### src/rtl/qam_demap_pkg.sv
// Shared definitions for the QAM demapper datapath: default symbol geometry
// and the serializer state encoding.
package qam_demap_pkg;

  localparam int unsigned DATA_W_DEF     = 4;
  localparam int unsigned FRAME_SYMS_DEF = 16;

  typedef enum logic [1:0] {
    IDLE  = 2'd0,
    LOAD  = 2'd1,
    SHIFT = 2'd2
  } state_t;

endpackage

### src/rtl/qam_symbol_serializer.sv
// Pops demapped symbols from the dual-clock symbol FIFO and shifts them out
// MSB-first over a valid/ready bit stream, marking frames and counting underruns.
module qam_symbol_serializer
  import qam_demap_pkg::*;
#(
  parameter int unsigned DATA_W     = DATA_W_DEF,
  parameter int unsigned FRAME_SYMS = FRAME_SYMS_DEF,
  parameter int unsigned CNT_W      = 16
) (
  input  logic              dclk,
  input  logic              aclr,
  input  logic              rdempty,
  input  logic [DATA_W-1:0] q,
  output logic              rdreq,
  output logic              bit_out,
  output logic              bit_valid,
  input  logic              bit_ready,
  output logic              frame_start,
  output logic [CNT_W-1:0]  underrun_cnt
);

  localparam int unsigned BCW = (DATA_W > 1) ? $clog2(DATA_W) : 1;
  localparam int unsigned SCW = $clog2(FRAME_SYMS);

  state_t            state, state_nxt;
  logic [DATA_W-1:0] sreg;
  logic [BCW-1:0]    bit_cnt;
  logic [SCW-1:0]    sym_cnt, sym_nxt;
  logic              handshake, last_bit, last_acc;

  assign handshake = (state == SHIFT) && bit_ready;
  assign last_bit  = (bit_cnt == BCW'(DATA_W - 1));
  assign last_acc  = handshake && last_bit;
  assign sym_nxt   = (sym_cnt == SCW'(FRAME_SYMS - 1)) ? '0 : sym_cnt + SCW'(1);

  assign bit_out     = sreg[DATA_W-1];
  assign bit_valid   = (state == SHIFT);
  assign frame_start = (state == SHIFT) && (bit_cnt == '0) && (sym_cnt == '0);

  // rdreq is gated by aclr so the FIFO is never popped while held in reset.
  always_comb begin
    state_nxt = state;
    rdreq     = 1'b0;
    case (state)
      IDLE: begin
        if (!rdempty && !aclr) begin
          rdreq     = 1'b1;
          state_nxt = LOAD;
        end
      end
      LOAD: state_nxt = SHIFT;
      SHIFT: begin
        if (last_acc) begin
          if (!rdempty) begin
            rdreq     = 1'b1;
            state_nxt = LOAD;
          end else begin
            state_nxt = IDLE;
          end
        end
      end
      default: state_nxt = IDLE;
    endcase
  end

  always_ff @(posedge dclk or posedge aclr) begin
    if (aclr) begin
      state        <= IDLE;
      sreg         <= '0;
      bit_cnt      <= '0;
      sym_cnt      <= '0;
      underrun_cnt <= '0;
    end else begin
      state <= state_nxt;
      if (state == LOAD) begin
        sreg    <= q;
        bit_cnt <= '0;
      end else if (handshake) begin
        sreg    <= sreg << 1;
        bit_cnt <= last_bit ? '0 : bit_cnt + BCW'(1);
      end
      // Starving with the frame incomplete is one underrun event.
      if (last_acc) begin
        sym_cnt <= sym_nxt;
        if (rdempty && (sym_nxt != '0) && (underrun_cnt != '1))
          underrun_cnt <= underrun_cnt + CNT_W'(1);
      end
    end
  end

endmodule

### config.mk
export PLATFORM = asap7
export DESIGN_NAME = qam_symbol_serializer
export DESIGN_NICKNAME = d
export VERILOG_FILES = /design/src/rtl/qam_demap_pkg.sv /design/src/rtl/qam_symbol_serializer.sv
export SDC_FILE = /design/constraint.sdc
export NUM_CORES = 1
export LEC_CHECK = 0
export BUFFER_PORTS_ARGS = -buffer_cell BUFx2_ASAP7_75t_R
export CAP_MARGIN = 25
export CORE_UTILIZATION = 25
export CORNER = BC
export CTS_BUF_LIST = BUFx4_ASAP7_75t_R BUFx8_ASAP7_75t_R
export DETAILED_ROUTE_END_ITERATION = 16
export MAX_ROUTING_LAYER = M5
export PLACE_DENSITY = 0.5
export REMOVE_ABC_BUFFERS = 1
export SETUP_SLACK_MARGIN = 50.0
export SYNTH_ARGS = -nofsm -noshare
export SYNTH_HDL_FRONTEND = slang
export SYNTH_SLANG_ARGS = --single-unit
### constraint.sdc
# times in ps, capacitances in fF
create_clock -name dclk -period 270 [get_ports dclk]
set_input_delay 54 -clock dclk [delete_from_list [all_inputs] [get_ports dclk]]
set_output_delay 54 -clock dclk [all_outputs]
set_load 3 [all_outputs]
# [Yosys cells after proc, flatten, opt, wreduce, memory -nomap -nowiden]
# Index checks and enable logic that the tools add are counted.
[totals] ff_bits=28 in_bits=8
[classes] addsub=3 eq_ne=7 mux=14 n_reduce_logical=16
[ops] op="16-bit by 1-bit adder with 16-bit output, second input constant" count=1
[ops] op="16-bit != test, second input constant" count=1
[ops] op="4-bit two-way mux" count=3
[ops] op="2-bit two-way mux" count=5
[ops] op="1-bit logical AND" count=7
[ops] op="2-bit one-hot mux with 3 select lines" count=1
[ops] op="4-bit by 1-bit adder with 4-bit output, second input constant" count=1
[ops] op="2-bit == test, second input constant" count=2
[ops] op="4-bit == test, second input constant" count=1
[ops] op="2-bit zero test" count=2
[ops] op="4-bit zero test" count=1
[ops] op="1-bit two-way mux" count=4
[ops] op="2-bit AND reduction" count=2
[ops] op="4-bit nonzero test" count=1
[ops] op="2-bit by 1-bit adder with 2-bit output, second input constant" count=1
[ops] op="2-bit by 1-bit == test with 1-bit output, second input constant" count=1
[ops] op="1-bit zero test" count=2
[ops] op="2-bit by 1-bit != test with 1-bit output, second input constant" count=1
[ops] op="2-bit != test, second input constant" count=1
[ops] op="1-bit one-hot mux with 2 select lines" count=1
[ops] op="2-bit nonzero test" count=1

# [Logic depth before layout (Yosys ltp)]
# Gate-level depths: netlist (run 1).
[logic_depth] word_depth=6 ltp_mapped=6 mapped_depth_nobuf=5

# [Least setup slack after synthesis (run 1)]
# OpenSTA, ideal clock, no wires.
[synth_timing] kind="input port to flip-flop" from="in bit_ready" to="reg sym_cnt[3]" setup_time_ps=14.7 arrival_ps=185.7 required_time_ps=255.3 slack_ps=69.6 path_stages=6 path_buffers=1 cell_sequence="INVx1 > OR5x1 > BUFx6f > OR3x4 > OR2x2 > XOR2x2"
[synth_between] elab_chain_cells=2
[synth_lines] item="from (decl)" line="qam_symbol_serializer.sv:17" text="input logic bit_ready,"
[synth_lines] item="1-bit logical AND" line="qam_symbol_serializer.sv:31" text="assign handshake = (state == SHIFT) && bit_ready;"
[synth_lines] item="1-bit logical AND" line="qam_symbol_serializer.sv:33" text="assign last_acc = handshake && last_bit;"
[synth_lines] item="to (signal assigned)" line="qam_symbol_serializer.sv:84" text="sym_cnt <= sym_nxt;"
[synth_lines] item="to (decl)" line="qam_symbol_serializer.sv:28" text="logic [SCW-1:0] sym_cnt, sym_nxt;"
# Every way passes these cells.
# A chain may end at the register's enable or synchronous reset.

# [Final worst setup path (run 1)]
[layout_timing] from="reg state[0]" to="out rdreq"
[layout_between] elab_chain_cells=5 elab_cells_between_ends=6
[layout_lines] item="from (decl)" line="qam_symbol_serializer.sv:25" text="state_t state, state_nxt;"
[layout_lines] item="from (signal assigned)" line="qam_symbol_serializer.sv:74" text="state <= state_nxt;"
[layout_lines] item="2-bit == test" line="qam_symbol_serializer.sv:31, qam_symbol_serializer.sv:44"
[layout_lines] item="1-bit logical AND" line="qam_symbol_serializer.sv:31"
[layout_lines] item="1-bit logical AND" line="qam_symbol_serializer.sv:33"
[layout_lines] item="1-bit two-way mux" line="qam_symbol_serializer.sv:53" text="if (last_acc) begin"
[layout_lines] item="1-bit one-hot mux with 2 select lines *" line="qam_symbol_serializer.sv:44" text="case (state)"
[layout_lines] item="to (decl)" line="qam_symbol_serializer.sv:14" text="output logic rdreq,"
# Mark *: on every way between the ends. The rest lies on a longest branch, timed or not.

==> impl_metrics.ini, run 1 <==
[layout]
area_growth_pct = 30.4
drive_above_1_share = 0.318
diodes = 0
final_cells = 279
final_nets = 220

[critical_path]
startpoint_type = flop
path_cells = INVx2 -> OR5x2 -> OAI21x1 -> AND3x1 -> BUFx3
r2r_cells = 5
reg2reg_from = bit_cnt[0]
worstSetupEndpointType = primary output
reg2reg_slack_ps = 66
crit_slowest_cell = DFFASRHQNx1
cp_max_fo = 2
crit_path_max_incr_delay_ps = 49
crit_type = flop to primary output
cp.required_ps = 216
r2r-end = sym_cnt[3]
cp.arrival_ps = 177

[pwr]
p_per_area_mw_per_mm2 = 18300
power_leakage_nw = 14.6
peakVddDrop_uv = 5070

[grt]
grt_pass1_wl_um = 632
grt_pass1_vias = 1414
grt_max_degree = 29
overflow = 0
grt_use_total = 0.0501

[routing]
ant_nets = 0
vias = 1460
wirelength_um = 377
drt-vias-per-instance = 5.23
drt_first_iter_violations = 56
drc_errors = 0
routedWlPerCell_um = 1.35
drt_pass1_iterations = 3

[clocking]
insertion_delay_ps = 41
root_buffer = BUFx4
cts_max_level = 1
cts_buffer_depth = 2
cts.sinks = 28
cts_tree = done
clk_pin_slew_ps = 22
cts_buffers = 3
holdBufCountCts = 0

[floorplan]
core_um2 = 85.3
io_pins = 28
die_x_um = 11.3
initial_utilization = 0.255
die_h_um = 11.3
row_count = 34
die-area_um2 = 128

[timing]
setup_viol = 0
slew_violations = 0
rsz0062_at_grt = true
finClkSkew_ps = 2.15
hold_violations = 0
max_slew_margin = 0.446
fmax_mhz = 4340
fin_crit_sh = 0.854
fin_crit_ps = 231
tightest_slew_ps = 177
tns_ps = 0

[place]
gp_congestion = 0.513
place_hpwl_um = 286
port_buffers = 27
placed_cells = 265

[yosys]
netlist_top_cells_count = DFFASRHQNx1, INVx1, OR4x1, AO21x1, XNOR2x1
ys_top_cells_by_area = DFFASRHQNx1, XNOR2x1, INVx1
synth-async-reset-ratio = 1.00
ys_seq_area_frac = 0.489
syn_inst = 144
yosysMostFrequentCell = DFFASRHQNx1
yosysWarnings = 1
synth_cell_types = 29
syn_avg_cell_area_um2 = 0.151
syn_area_um2 = 21.7
yosysTopAreaCell = DFFASRHQNx1
ys_seq_elements = 28
synthFlopType = DFFASRHQNx1
yosysTopAreaCellShare = 0.489

[worst_hold_path]
min_path_cells = 3
min_to = state[0]
hp-class = input pin to flop
hold_start = rdempty

[flow_run]
max-cap-violations = 0

[run_status]
status = finished clean
placed cells by master, fill, tap and decap left out, types with 2 or more instances in the layout:
master / count
AND4x1: 3
OR4x1: 10
XNOR2x2: 3
DFFASRHQNx1: 28
BUFx3: 12
AO21x1: 8
OA211x2: 3
INVx1: 25
AOI21x1: 2
NOR2x1: 4
OR2x2: 3
NAND2x1: 7
XNOR2x1: 8
XOR2x2: 3
BUFx2: 25
BUFx4: 3
OAI21x1: 5
BUFx6f: 2
AO32x1: 2
OR3x1: 7
TIEHIx1: 28
AND3x1: 5
AND2x2: 4
power breakdown:
group / switching (mW) / total, mW / internal [mW] / leakage (nW)
clock: 0.0472 / 0.0908 / 0.0436 / 0.381
combinational: 0.0953 / 0.210 / 0.115 / 11.1
sequential: 0.0387 / 0.217 / 0.178 / 3.18
cell families after synthesis:
group,after synthesis,synth area share
DFF,28,0.489
AOI/OAI and AO/OA,23,0.119
xor gates and xnor gates,14,0.109
and+or+nand+nor,48,0.210
other,1,0.00201
buffers and inverters,30,0.0719
through the flow:
step	total power [mW]	setup slack, ps	hold slack, ps	util	cell area, um^2
after floorplan	0.355	38.5	39.3	-	22.5
after global placement	0.393	30.3	43.0	0.313	26.7
after detailed placement	0.392	29.3	42.8	0.313	26.7
after CTS	0.513	34.1	28.9	0.330	28.1
after global routing	0.536	33.9	28.7	0.332	28.3
final	0.518	39.4	29.1	0.332	28.3
flip-flops by register name, indices dropped and copies added (netlist names):
register	flops
sreg	4
underrun_cnt	16
bit_cnt	2
sym_cnt	4
state	2
layer usage:
layer / global-route usage / routed length [um] / vias up
M7: - / 0 / -
M6: - / 0 / 0
M5: 0.0130 / 16 / 0
M4: 0.0173 / 27 / 19
M3: 0.0732 / 175 / 52
M2: 0.0854 / 158 / 819
M1: - / - / 570
how the worst max path moves through the flow:
stage / start / endpoint / depth (start not counted)
2_1_floorplan: state[0] / sym_cnt[3] / 5
3_3_place_gp: bit_ready / rdreq / 6
3_5_place_dp: bit_ready / rdreq / 6
4_1_cts: state[0] / rdreq / 5
5_1_grt: bit_cnt[0] / rdreq / 4
6_report: state[0] / rdreq / 5
timing repair:
item                       in CTS  in global routing
setup buffers                   8                  2
cloned                          0                  0
setup endpoints to repair       3                  2
pin swaps                       2                  2
resized for setup              11                  0
critical path, delay by kind of cell, from the launching register on:
family,cells,cell delay [ps]
AO/OA/AOI/OAI,1,8
buffers and inverters,2,22
flip-flops,1,49
AND/OR/NAND/NOR,2,56
cell type report:
type / instances / area, um^2
multi-input cells: 85 / 9.56
repair buffers: 39 / 3.16
inverters: 27 / 1.27
tie cells: 28 / 1.22
clock buffers: 4 / 0.481
well taps: 68 / 1.98
flip-flops and latches: 28 / 10.6
fillers: 429 / 57.0
Note: power is estimated with default switching activity, not from simulation.
==> run 2, diff against run 1 <==
--- a/config.mk
+++ b/config.mk
@@ -5,6 +5,7 @@
 export SDC_FILE = /design/constraint.sdc
 export NUM_CORES = 1
 export LEC_CHECK = 0
+export ABC_AREA = 1
 export BUFFER_PORTS_ARGS = -buffer_cell BUFx2_ASAP7_75t_R
 export CAP_MARGIN = 25
 export CORE_UTILIZATION = 25
@@ -12,7 +13,7 @@
 export CTS_BUF_LIST = BUFx4_ASAP7_75t_R BUFx8_ASAP7_75t_R
 export DETAILED_ROUTE_END_ITERATION = 16
 export MAX_ROUTING_LAYER = M5
-export PLACE_DENSITY = 0.5
+export PLACE_DENSITY = 0.49
 export REMOVE_ABC_BUFFERS = 1
 export SETUP_SLACK_MARGIN = 50.0
 export SYNTH_ARGS = -nofsm -noshare
==> run 2 against run 1 <==
Effect of this change:
- non-clock buffer count increased by 4
- critical path depth increased by 2
- via count increased by 14%
- count of clock-buffer cells in the layout decreased by 1
- setup slack got worse by 2.3 ps
- cell count increased by 20%
- die area increased by 18%
- synthesized cell count increased by 32%
- clock skew increased by 0.87 ps
- critical path type unchanged
- largest cell class is now multi-input gates
- highest routed layer unchanged
==> impl_metrics.ini, run 2 <==
[grt]
gr-usage-m2 = 0.0947
grt_use_total = 0.0509
use_m4 = 0.0112
grt_max_degree = 29
grt_pass1_vias = 1632
overflow = 0
grt_pass1_wl_um = 768
busiest_layer = M2
globalRoutem3Util = 0.0716

[floorplan]
io_pins = 28
die_h_um = 12.3
die_x_um = 12.3
die-area_um2 = 151
row_count = 37
core_um2 = 102
initial_utilization = 0.259

[layout]
fillers = 520
area_growth_pct = 26.1
finish.instance_area_um2 = 33.5
largest_reg_flops = 16
diodes = 0
final_cell_mix = INVx1, NAND2x1, DFFASRHQNx1, TIEHIx1, BUFx2
largestRegisters = underrun_cnt (16), sreg (4), sym_cnt (4)
drive_above_1_share = 0.340
mostFrequentLayoutCell = INVx1
regMostFlops = underrun_cnt
final_nets = 271

[timing]
slew_violations = 0
hold_ws_ps = 23.4
tns_ps = 0
rsz0062_at_grt = true
fin_crit_sh = 0.863
max_slew_margin = 0.798
fin_crit_ps = 233
tightest_slew_ps = 64.7
fmax_mhz = 4290
finClkSkew_ps = 3.02
hold_violations = 0
setup_viol = 0

[clocking]
cts_buffer_depth = 2
root_buffer = BUFx4
cts.sinks = 28
cts_max_level = 1
cts_tree = done
insertion_delay_ps = 42
clk_pin_slew_ps = 23
cts_buffers = 3
holdBufCountCts = 0

[place]
place_hpwl_um = 350
gp_congestion = 0.516
placed_cell_area_um2 = 31.8
port_buffers = 27

[critical_path]
worstSetupEndpointType = primary output
cp.required_ps = 216
crit_type = flop to primary output
path_cells = INVx2 -> NOR2x2 -> NAND2x2 -> NOR2x2 -> AO21x1 -> AND3x1 -> BUFx3
crit_path_max_incr_delay_ps = 48
crit_slowest_cell = DFFASRHQNx1
reg2reg_from = underrun_cnt[0]
startpoint_type = flop
crit_top_cell = NOR2x2
cp.arrival_ps = 179
startpoint = state[0]
cp_max_fo = 2

[pwr]
power_leakage_nw = 18.4
p_per_area_mw_per_mm2 = 15700
peakVddDrop_uv = 3890

[routing]
wirelength_um = 447
drt-vias-per-instance = 4.94
drt_pass1_iterations = 3
vias = 1661
drc_errors = 0
routedWlPerCell_um = 1.33
drt_first_iter_violations = 30
ant_nets = 0

[yosys]
ys_seq_area_frac = 0.400
syn_inst = 190
syn_avg_cell_area_um2 = 0.140
synthFlopType = DFFASRHQNx1
synth_cell_types = 27
yosysTopAreaCellShare = 0.400
ys_seq_elements = 28
synth-async-reset-ratio = 1.00
yosysMostFrequentCell = INVx1
netlist_top_cells_count = INVx1, NAND2x1, DFFASRHQNx1, NOR2x1, OAI21x1
yosysWarnings = 1
ys_top_cells_by_area = DFFASRHQNx1, NAND2x1, NOR2x1
syn_area_um2 = 26.6
yosysTopAreaCell = DFFASRHQNx1

[worst_hold_path]
hp-class = input pin to flop
hold_start = q[0]

[run_status]
status = finished clean

[flow_run]
max-cap-violations = 0
## run 2: cell types whose count changed after synthesis, sizes merged, moves of 3 or more
cell   change
AND3       -3
AND4       -3
INV        +4
NAND2     +31
NOR2      +25
OA211      -3
OAI21     +13
OR3        -9
OR4        -9
XNOR2     -10
XOR2      +11
## run 2: where the power goes
part / internal [mW] / switching [mW] / total, mW / leakage (nW)
Sequential: 0.174 / 0.0424 / 0.216 / 3.06
Clock: 0.0291 / 0.0492 / 0.0783 / 0.277
Combinational: 0.120 / 0.113 / 0.233 / 15.1
Total: 0.323 / 0.205 / 0.527 / 18.4
## run 2: cell families (layout without fill, tap and decap cells)
kind of cell	Yosys count	in the layout	share of synthesized area
flip-flops	28	28	0.400
other	1	28	0.00165
AO/OA/AOI/OAI	31	31	0.130
AND/OR/NAND/NOR	82	82	0.311
buffers and inverters	33	78	0.0670
XOR/XNOR	15	15	0.0906
## run 2: final timing paths
path                                   endpoint  slack, ps  cells past startpoint
worst max-delay path                      rdreq         37                      7
worst min-delay path                    sreg[0]         23                      2
worst max register to register  underrun_cnt[9]         72                      8
worst min register to register       bit_cnt[1]         41                      1
max in group asynchronous       underrun_cnt[5]        215                      3
min in group asynchronous              state[1]         36                      3
## run 2: worst max-delay path: cells and delay by family (launching register included)
| kind | cells | cell delay (ps) |
|---|---|---|
| buf+inv | 2 | 26 |
| flops | 1 | 48 |
| simple gates | 4 | 43 |
| compound gates | 1 | 19 |
## run 2: routing by layer
metal,up-vias,routed length [um]
M7,-,0
M6,0,0
M5,0,21
M4,21,22
M3,38,204
M2,907,199
M1,695,-
## run 2: area by class of cell
| type | instances | area (um^2) | area share |
|---|---|---|---|
| sequential | 28 | 10.6 | 0.317 |
| clock inverter | 1 | 0.0729 | 0.00218 |
| clock buffer | 3 | 0.306 | 0.00914 |
| timing repair buffer | 43 | 3.50 | 0.104 |
| tie | 28 | 1.22 | 0.0366 |
| tap | 74 | 2.16 | 0.0644 |
| multi-input combinational | 128 | 14.2 | 0.425 |
| inverter | 31 | 1.39 | 0.0413 |
## run 2: timing repair
item	CTS	global route
resized for setup	4	0
setup endpoints to repair	6	2
pin swaps	3	1
setup buffers	12	1
## run 2: metrics by stage
stage	utilization	total power [mW]	worst slack [ps]	cells
floorplan	-	0.394	46.4	215
global placement	0.310	0.428	44.4	319
detailed placement	0.310	0.429	41.7	319
CTS	0.326	0.531	34.7	335
global route	0.327	0.553	29.0	336
finish	0.327	0.527	37.0	336
